<file path="src/rtl/uart_rx_fifo.sv">
// -----------------------------------------------------------------------------
// uart_rx_fifo
//   Receive end of the project UART link. Deserialises the 8N1 stream produced
//   by uart_tx2 (sampled at mid-bit on the shared bit-rate clock), queues each
//   good byte in a small FIFO and presents the head on a valid/ready handshake.
//
//   Optional feature: define UART_RX_PARITY_EN to expect one even-parity bit
//   between the data bits and the stop bit (11-bit frame). Without it the
//   frame is 10 bits and parity_err is held 0.
//
// Ports
//   clk         in   bit-rate clock, rising edge
//   rst_n       in   asynchronous active-low reset
//   data_in     in   serial line, idles high
//   out_data    out  byte at the FIFO head (0 when empty)
//   out_valid   out  FIFO not empty
//   out_ready   in   consumer takes out_data when out_valid && out_ready
//   fifo_count  out  number of queued bytes, 0..FIFO_DEPTH
//   busy        out  receiver FSM not idle
//   frame_err   out  1-cycle pulse: stop bit sampled low
//   overflow    out  1-cycle pulse: good byte dropped, FIFO full
//   parity_err  out  1-cycle pulse: parity mismatch (0 without the macro)
// -----------------------------------------------------------------------------
module uart_rx_fifo #(
  parameter int CLKS_PER_BIT = 16,
  parameter int FIFO_DEPTH   = 4,
  parameter int SYNC_STAGES  = 2
) (
  input  logic                          clk,
  input  logic                          rst_n,
  input  logic                          data_in,
  output logic [7:0]                    out_data,
  output logic                          out_valid,
  input  logic                          out_ready,
  output logic [$clog2(FIFO_DEPTH):0]   fifo_count,
  output logic                          busy,
  output logic                          frame_err,
  output logic                          overflow,
  output logic                          parity_err
);

  localparam int          PW        = $clog2(FIFO_DEPTH);
  localparam logic [15:0] BIT_LAST  = 16'(CLKS_PER_BIT - 1);
  localparam logic [15:0] HALF_LAST = 16'(CLKS_PER_BIT / 2 - 1);

  localparam logic [2:0] S_IDLE      = 3'd0;
  localparam logic [2:0] S_START     = 3'd1;
  localparam logic [2:0] S_DATA      = 3'd2;
`ifdef UART_RX_PARITY_EN
  localparam logic [2:0] S_PARITY    = 3'd3;
`endif
  localparam logic [2:0] S_STOP      = 3'd4;
  localparam logic [2:0] S_WAIT_HIGH = 3'd5;

  // ---------------------------------------------------------------------------
  // Input synchroniser; resets to the idle (high) line level so that reset
  // release never looks like a start bit.
  // ---------------------------------------------------------------------------
  logic [SYNC_STAGES-1:0] sync_q;
  logic                   rxs;

  // NOTE: every clocked block uses non-blocking (<=) assignments so that all
  // flops update together from pre-edge values; blocking here would create
  // order-dependent simulation and mismatch the synthesised netlist.
  always_ff @(posedge clk or negedge rst_n) begin
    if (!rst_n) sync_q <= '1;
    else        sync_q <= {sync_q[SYNC_STAGES-2:0], data_in};
  end

  assign rxs = sync_q[SYNC_STAGES-1];

  // ---------------------------------------------------------------------------
  // Receiver FSM
  // ---------------------------------------------------------------------------
  logic [2:0]  state;
  logic [15:0] bcnt;
  logic [2:0]  bitidx;
  logic [7:0]  sh;
  logic        stop_sample;
  logic        par_bad;
  logic        push;

`ifdef UART_RX_PARITY_EN
  logic par_bit;
  // Even parity: data ones plus the parity bit must be even.
  assign par_bad = par_bit != (^sh);
`else
  assign par_bad = 1'b0;
`endif

  assign stop_sample = (state == S_STOP) && (bcnt == BIT_LAST);
  assign push        = stop_sample && rxs && !par_bad;
  assign busy        = (state != S_IDLE);

  always_ff @(posedge clk or negedge rst_n) begin
    if (!rst_n) begin
      state  <= S_IDLE;
      bcnt   <= '0;
      bitidx <= '0;
      sh     <= '0;
`ifdef UART_RX_PARITY_EN
      par_bit <= 1'b0;
`endif
    end else begin
      case (state)
        S_IDLE: begin
          if (!rxs) begin
            state <= S_START;
            bcnt  <= '0;
          end
        end
        S_START: begin
          if (bcnt == HALF_LAST) begin
            // Still low at mid start bit: real frame. Otherwise a glitch.
            state  <= rxs ? S_IDLE : S_DATA;
            bcnt   <= '0;
            bitidx <= '0;
          end else begin
            bcnt <= bcnt + 16'd1;
          end
        end
        S_DATA: begin
          if (bcnt == BIT_LAST) begin
            sh     <= {rxs, sh[7:1]};
            bcnt   <= '0;
            bitidx <= bitidx + 3'd1;
            if (bitidx == 3'd7) begin
`ifdef UART_RX_PARITY_EN
              state <= S_PARITY;
`else
              state <= S_STOP;
`endif
            end
          end else begin
            bcnt <= bcnt + 16'd1;
          end
        end
`ifdef UART_RX_PARITY_EN
        S_PARITY: begin
          if (bcnt == BIT_LAST) begin
            par_bit <= rxs;
            bcnt    <= '0;
            state   <= S_STOP;
          end else begin
            bcnt <= bcnt + 16'd1;
          end
        end
`endif
        S_STOP: begin
          // Leaving at mid stop bit gives half a bit of slack before the next
          // start edge of a back-to-back frame.
          if (bcnt == BIT_LAST) begin
            bcnt  <= '0;
            state <= rxs ? S_IDLE : S_WAIT_HIGH;
          end else begin
            bcnt <= bcnt + 16'd1;
          end
        end
        S_WAIT_HIGH: begin
          // A held-low break produces one frame_err, then waits out the line.
          if (rxs) state <= S_IDLE;
        end
        default: state <= S_IDLE;
      endcase
    end
  end

  // ---------------------------------------------------------------------------
  // FIFO
  // ---------------------------------------------------------------------------
  logic [7:0]    mem [FIFO_DEPTH];
  logic [PW-1:0] wr_ptr, rd_ptr;
  logic          full, pop, wr_en;

  assign full      = (fifo_count == (PW+1)'(FIFO_DEPTH));
  assign out_valid = (fifo_count != '0);
  assign pop       = out_valid && out_ready;
  // When full, a same-cycle pop frees the head slot, which is the write slot.
  assign wr_en     = push && (!full || pop);
  assign out_data  = out_valid ? mem[rd_ptr] : 8'h00;

  // NOTE: the storage array has no reset; out_data is gated by out_valid, so
  // stale entries are never visible and the array can map to plain RAM/flops
  // without a reset network.
  always_ff @(posedge clk) begin
    if (wr_en) mem[wr_ptr] <= sh;
  end

  always_ff @(posedge clk or negedge rst_n) begin
    if (!rst_n) begin
      wr_ptr     <= '0;
      rd_ptr     <= '0;
      fifo_count <= '0;
      frame_err  <= 1'b0;
      overflow   <= 1'b0;
      parity_err <= 1'b0;
    end else begin
      if (wr_en) wr_ptr <= wr_ptr + 1'b1;
      if (pop)   rd_ptr <= rd_ptr + 1'b1;
      case ({wr_en, pop})
        2'b10:   fifo_count <= fifo_count + 1'b1;
        2'b01:   fifo_count <= fifo_count - 1'b1;
        default: fifo_count <= fifo_count;
      endcase
      frame_err  <= stop_sample && !rxs;
      parity_err <= stop_sample && rxs && par_bad;
      overflow   <= push && full && !pop;
    end
  end

endmodule

</file>
<file path="config.mk">
export PLATFORM = ihp-sg13g2
export DESIGN_NAME = uart_rx_fifo
export DESIGN_NICKNAME = d
export VERILOG_FILES = /design/src/rtl/uart_rx_fifo.sv
export SDC_FILE = /design/constraint.sdc
export NUM_CORES = 1
export LEC_CHECK = 0
export ABC_AREA = 1
export ABC_CLOCK_PERIOD_IN_PS = 2300
export BUFFER_PORTS_ARGS = -buffer_cell sg13g2_buf_2
export CORE_ASPECT_RATIO = 2
export CORE_MARGIN = 20
export CORE_UTILIZATION = 55
export CTS_BUF_LIST = sg13g2_buf_8
export CTS_CLUSTER_SIZE = 8
export DETAILED_ROUTE_END_ITERATION = 8
export PLACE_DENSITY = 0.73
export SLEW_MARGIN = 10
export SYNTH_ARGS = -nofsm -noshare
export SYNTH_HDL_FRONTEND = slang
export SYNTH_SLANG_ARGS = --single-unit
</file>
<file path="constraint.sdc">
create_clock -name clk -period 2.3 [get_ports clk]
set_input_delay 0.23 -clock clk [delete_from_list [all_inputs] [get_ports clk]]
set_output_delay 0.23 -clock clk [all_outputs]
set_load 0.01 [all_outputs]
</file>
==> results of run 1 <==
[worst min path at each step]
stage | from | endpoint | slack (ns) | cells past startpoint
after floorplan | sync_q[0] | sync_q[1] | 0.18 | 0
after global placement | sync_q[0] | sync_q[1] | 0.18 | 0
after detailed placement | sync_q[0] | sync_q[1] | 0.18 | 0
after CTS | data_in | sync_q[0] | 0.09 | 2
after global routing | data_in | sync_q[0] | 0.08 | 2
final | data_in | sync_q[0] | 0.11 | 2
[state kept, by name, summed over array words and instances, names as in the netlist]
signal	cells
bcnt	16
bitidx	3
fifo_count	3
frame_err	1
mem	32
overflow	1
rd_ptr	2
sh	8
state	3
sync_q	2
wr_ptr	2
[cells in the mapped netlist]
| library cell | n | share of area (%) |
|---|---|---|
| nand3_1 | 32 | 4.4 |
| xnor2_1 | 4 | 0.88 |
| nor2b_1 | 4 | 0.55 |
| nor3_2 | 2 | 0.49 |
| buf_1 | 7 | 0.77 |
| buf_16 | 4 | 2.7 |
| xor2_1 | 2 | 0.44 |
| mux2_1 | 1 | 0.27 |
| inv_2 | 2 | 0.22 |
| nand2b_1 | 17 | 2.3 |
| nand3b_1 | 1 | 0.19 |
| nand4_1 | 6 | 0.99 |
| nor3_1 | 7 | 0.96 |
| dfrbpq_1 | 73 | 54 |
| inv_1 | 55 | 4.5 |
| tielo | 1 | 0.11 |
| nor4_2 | 1 | 0.33 |
| nand2_1 | 75 | 8.2 |
| tiehi | 1 | 0.11 |
| nor4_1 | 1 | 0.16 |
| buf_4 | 4 | 0.88 |
| nor2_1 | 28 | 3.1 |
| and3_1 | 2 | 0.38 |
| o21ai_1 | 63 | 8.7 |
| a21oi_1 | 26 | 3.6 |
| nor2_2 | 3 | 0.49 |
[logic make-up (layout without fill, tap and decap cells)]
family | Yosys count | after routing | share of synthesized area, %
other | 2 | 33 | 0.2199
buffers and inverters | 72 | 122 | 9.153
AO/OA/AOI/OAI | 89 | 89 | 12.23
XOR/XNOR | 6 | 6 | 1.319
AND/OR/NAND/NOR | 179 | 179 | 22.62
flip-flops | 73 | 73 | 54.18
multiplexers | 1 | 1 | 0.2749
[routing by layer]
metal	share of wire, %	vias to the layer above	global-route usage, %
Metal1	-	1559	-
Metal2	64	1303	20.38
Metal3	33	75	8.206
Metal4	3.3	0	0
Metal5	0	-	0
[through the flow]
| step | hold WS [ns] | setup slack (ns) | instances | cell area [sq um] |
|---|---|---|---|---|
| floorplan | 0.1836 | 1.010 | 453 | 6826 |
| global placement | 0.1847 | 0.5795 | 479 | 6866 |
| detailed placement | 0.1842 | 0.5054 | 479 | 6866 |
| CTS | 0.09444 | 0.4858 | 503 | 7305 |
| global route | 0.08426 | 0.2983 | 503 | 7305 |
| finish | 0.1063 | 0.5021 | 503 | 7305 |
[placed cells by master (no fill, tap or decap), drive strengths merged]
cell type   n
a21oi      26
and3        2
buf        58
dfrbpq     73
inv        64
mux2        1
nand2      75
nand2b     17
nand3      32
nand3b      1
nand4       6
nor2       31
nor2b       4
nor3        9
nor4        2
o21ai      63
tiehi      32
tielo       1
xnor2       4
xor2        2
[final cells by class]
type	count	area (sq um)	area share, %
multi-input combinational	275	2406	32.94
tie	33	239.5	3.279
inverter	57	313.9	4.297
timing repair buffer	41	330.2	4.521
clock inverter	7	38.10	0.5216
sequential	73	3576	48.96
clock buffer	17	401.0	5.489
[critical path, cell delays in order, from the launching register on]
cell and delay (ns):
dfrbpq_1 0.20, nand3_1 0.17, nor2_2 0.09, nand3_1 0.21, nor3_2 0.26, nand3_1 0.37
buf_1 0.22, o21ai_1 0.13
[power by group]
part	internal [W]	switching [W]	total [W]
Clock	0.000546	0.000332	0.000878
Sequential	0.00191	0.0000697	0.00198
Combinational	0.000289	0.000558	0.000848
==> metrics.csv, run 1 <==
metric,value,unit
critical path class,register to register,
Setup crit end,mem[3][6],
number of global-route vias before repair,2768,
worst vdd ir,7050,uV
post-layout min period,1.798,ns
post-CTS sizing,0,
max-fanout violation count,1,
Port Buf Inserts,18,
DR WL Metal4,341,microns
WP data arrival,1.88,ns
Syn Area/Cell,15.64,sq um
initial core utilization,56.49,%
cts bufs inserted,17,
DR vias/cell,5.839,
Well Taps,0,
worst slew pin tran,0.3386,ns
sequential-to-total area share from yosys stat,54.18,%
Finished Core Util,62.52,%
normalized max-slew margin,86.50,%
Final ANT Viol Nets,0,
H-tree depth,4,
antenna violations before repair,0,
clk sink count,73,
clk buf depth,2,
Pins Over Slew Limit,0,
Initial DRC Count,157,
largest net degree at the start of global routing,17,
Root Driver,buf_8,
FF-to-FF Start,bcnt[0],
total gr overflow,0,
die area,22900,sq um
Crit. End Element,register,
Routed Metal2 length,6657,microns
share of post-route cells with drive strength above 1,8.549,%
GPL Wtd Cong,0.4725,
Clock Pin Slew Worst Setup and Hold Paths,0.03,ns
drt drc,0,
Die Y,194.9,microns
total vias in the final route,2937,
# Max-Cap Violations,0,
FP Rows,40,
Achievable Freq,0.5562,GHz
WP data required,2.38,ns
worst reg-to-reg setup slack,0.50,ns
Worst-Skew Late Latency,0.23,ns
Pwr Density,506.8,nW/um^2
Area Growth Syn to Fin,10.67,%
Metal3 routed WL,3469,microns
core area,11680,sq um
violated checks,max-fanout violations,
Yosys cell types,26,
hpwl dp,8237,microns
Hold Crit Class,input port to register,
Routed Wire Length,10470,microns
Final period util,78.17,%
I/O pins,20,
Pre-antenna DRT Iters,4,
die span in x,117.5,microns
endpoints failing setup,0,
reg2reg end,mem[3][6],
outcome,"finished, violations left",
Worst Setup SP,bcnt[0],
Fillers,623,
setup TNS,0,ns
RSZ-0062 raised after global routing,false,
Worst setup SP type,register,
Worst R2R Path Depth,7,
Syn Std Cell Area,6601,sq um
Fin. Hold Viols,0,
YS warnings,1,
Post-CTS Setup Inserts,0,
Layout Nets,502,
skew final,0.006091,ns
CP max FO,8,
Synth Instances,422,
Hold Buf Count CTS,0,
first-pass GRT wire length,17100,microns
P_leak,305.0,nW
WL per Instance,20.81,microns
CTS tree,done,
"FF+latch count, synth",73,
Power Total,0.003702,W
gr usage total,6.765,%
Ant. Diodes,0,
No activity file was read; power rests on OpenSTA's default activity.
==> run 2: changes to the inputs <==
--- a/config.mk
+++ b/config.mk
@@ -6,7 +6,7 @@
 export NUM_CORES = 1
 export LEC_CHECK = 0
 export ABC_AREA = 1
-export ABC_CLOCK_PERIOD_IN_PS = 2300
+export ABC_CLOCK_PERIOD_IN_PS = 1700
 export BUFFER_PORTS_ARGS = -buffer_cell sg13g2_buf_2
 export CORE_ASPECT_RATIO = 2
 export CORE_MARGIN = 20
==> constraint.sdc (replaced) <==
create_clock -name clk -period 1.7 [get_ports clk]
set_input_delay 0.17 -clock clk [delete_from_list [all_inputs] [get_ports clk]]
set_output_delay 0.17 -clock clk [all_outputs]
set_load 0.01 [all_outputs]
==> run 2 against run 1 <==
Against the previous run:
- the flow still finishes with violations (max-fanout violations)
- routed wire length grew 0.80%
- critical path type unchanged
- via count is 1.9% lower
- final area is 0.62% higher
==> metrics.csv, run 2 (synthesis gave the netlist of run 1 again) <==
metric,value,unit,change
share of post-route cells with drive strength above 1,8.644,%,was 8.549%
RSZ-0062 raised after global routing,false,,unchanged
Area Growth Syn to Fin,11.35,%,was 10.67%
slowest CP cell,dfrbpq_1,,was nand3_1
Achievable Freq,0.7198,GHz,was 0.5562 GHz
Crit. End Element,register,,unchanged
antenna violations before repair,0,,unchanged
setup TNS,0,ns,unchanged
endpoints failing setup,0,,unchanged
critical path class,register to register,,unchanged
Well Taps,0,,unchanged
WL per Instance,20.73,microns,was 20.81 microns
worst vdd ir,4744,uV,was 7050 uV
WP data required,1.79,ns,was 2.38 ns
Pwr Density,682.6,nW/um^2,was 506.8 nW/um^2
total gr overflow,0,,unchanged
Layout Nets,508,,was 502
Port Buf Inserts,18,,unchanged
drt drc,0,,unchanged
Routed Wire Length,10550,microns,was 10470 microns
# Max-Cap Violations,0,,unchanged
Final period util,81.72,%,was 78.17%
die span in x,117.5,microns,unchanged
WP data arrival,1.48,ns,was 1.88 ns
core area,11680,sq um,unchanged
die area,22900,sq um,unchanged
DR vias/cell,5.662,,was 5.839
DP Area,6911,sq um,was 6866 sq um
clk buf depth,2,,unchanged
largest net degree at the start of global routing,17,,unchanged
Worst setup SP type,register,,unchanged
GPL Wtd Cong,0.4732,,was 0.4725
normalized max-slew margin,90.37,%,was 86.50%
Initial DRC Count,126,,was 157
CTS tree,done,,unchanged
Hold Crit Class,input port to register,,unchanged
Ant. Diodes,0,,unchanged
Clock Pin Slew Worst Setup and Hold Paths,0.03,ns,about the same
Pre-antenna DRT Iters,4,,unchanged
cts bufs inserted,17,,unchanged
worst slew pin tran,0.2415,ns,was 0.3386 ns
initial core utilization,56.49,%,unchanged
hold slack,0.04683,ns,was 0.1063 ns
H-tree depth,4,,unchanged
violated checks,max-fanout violations,,unchanged
Worst-Skew Late Latency,0.23,ns,about the same
number of global-route vias before repair,2894,,was 2768
total vias in the final route,2882,,was 2937
clk sink count,73,,unchanged
worst-path cell chain,"nand3_1, nor2_2, nand3_1, nor3_2, nand3_1, buf_1, o21ai_1",,unchanged
post-CTS sizing,0,,unchanged
most frequent cells in the layout,"nand2_1 (75), dfrbpq_1 (73), o21ai_1 (63), inv_1 (62)",,unchanged
Die Y,194.9,microns,unchanged
outcome,"finished, violations left",,unchanged
P_leak,299.8,nW,was 305.0 nW
I/O pins,20,,unchanged
"commonest non-fill, non-tap cell in the layout",nand2_1,,unchanged
FP Rows,40,,unchanged
max-fanout violation count,1,,unchanged
first-pass GRT wire length,17320,microns,was 17100 microns
CP max FO,8,,unchanged
Final ANT Viol Nets,0,,unchanged
Worst path max stage delay,0.20,ns,was 0.37 ns
Top reg by flops,mem,,unchanged
Root Driver,buf_8,,unchanged
final instance area,7350,sq um,was 7305 sq um
Finished Core Util,62.90,%,was 62.52%
Fin. Hold Viols,0,,unchanged
skew final,0.005868,ns,was 0.006091 ns
gr usage total,6.849,%,was 6.765%
hpwl dp,8159,microns,was 8237 microns
Pins Over Slew Limit,0,,unchanged
post-layout min period,1.389,ns,was 1.798 ns
Hold Buf Count CTS,0,,unchanged
Post-CTS Setup Inserts,0,,unchanged
top flop regs,"mem (32), bcnt (16), sh (8)",,unchanged
Power Total,0.005017,W,was 0.003702 W
Largest register FFs,32,,unchanged
cell mode on critical path,nand3_1,,unchanged
==> run 2: cell count changes in the layout (fill, tap and decap cells not counted), sizes merged <==
cell / delta
buf: +6
==> run 2: cell type report <==
type / instances / area (sq um)
Clock buffer: 17 / 401.0
Fill cell: 639 / 4335
Timing Repair Buffer: 47 / 375.6
Multi-Input combinational cell: 275 / 2406
Tie cell: 33 / 239.5
Sequential cell: 73 / 3576
Inverter: 57 / 313.9
Clock inverter: 7 / 38.10
==> run 2: through the flow <==
| stage | setup WS (ns) | std cells |
|---|---|---|
| after floorplan | 0.4096 | 453 |
| after global placement | 0.3457 | 485 |
| after detailed placement | 0.3060 | 485 |
| after CTS | 0.2859 | 509 |
| after global routing | 0.1316 | 509 |
| final | 0.3108 | 509 |
==> run 2: worst max-delay path, delay by kind of cell (launching register included) <==
kind,cells,cell delay [ns]
simple gates,5,0.76
flops,1,0.20
compound gates,1,0.11
buf+inv,1,0.18
==> run 2: layer usage <==
metal   GRT usage, %  up-vias  wire length [microns]
Metal1             -     1573                      -
Metal2         20.38     1246                   6621
Metal3         8.502       63                   3513
Metal4             0        0                    416
Metal5             0        -                      0
==> run 2: final timing paths <==
check | from | end | slack (ns) | cells past startpoint
hold reg to reg | sync_q[0] | sync_q[1] | 0.19 | 0
min in group asynchronous | rst_n | bcnt[14] | 0.19 | 1
max in group asynchronous | rst_n | bitidx[1] | 1.01 | 3
setup reg to reg | bcnt[0] | mem[3][6] | 0.31 | 7
setup / recovery | bcnt[0] | mem[3][6] | 0.31 | 7
hold / removal | data_in | sync_q[0] | 0.05 | 2
==> run 2: power by group <==
part	switching (W)	internal, W	total, W
clock network	0.000453	0.000738	0.00119
registers	0.0000939	0.00258	0.00267
logic	0.000747	0.000404	0.00115
total	0.00129	0.00372	0.00502
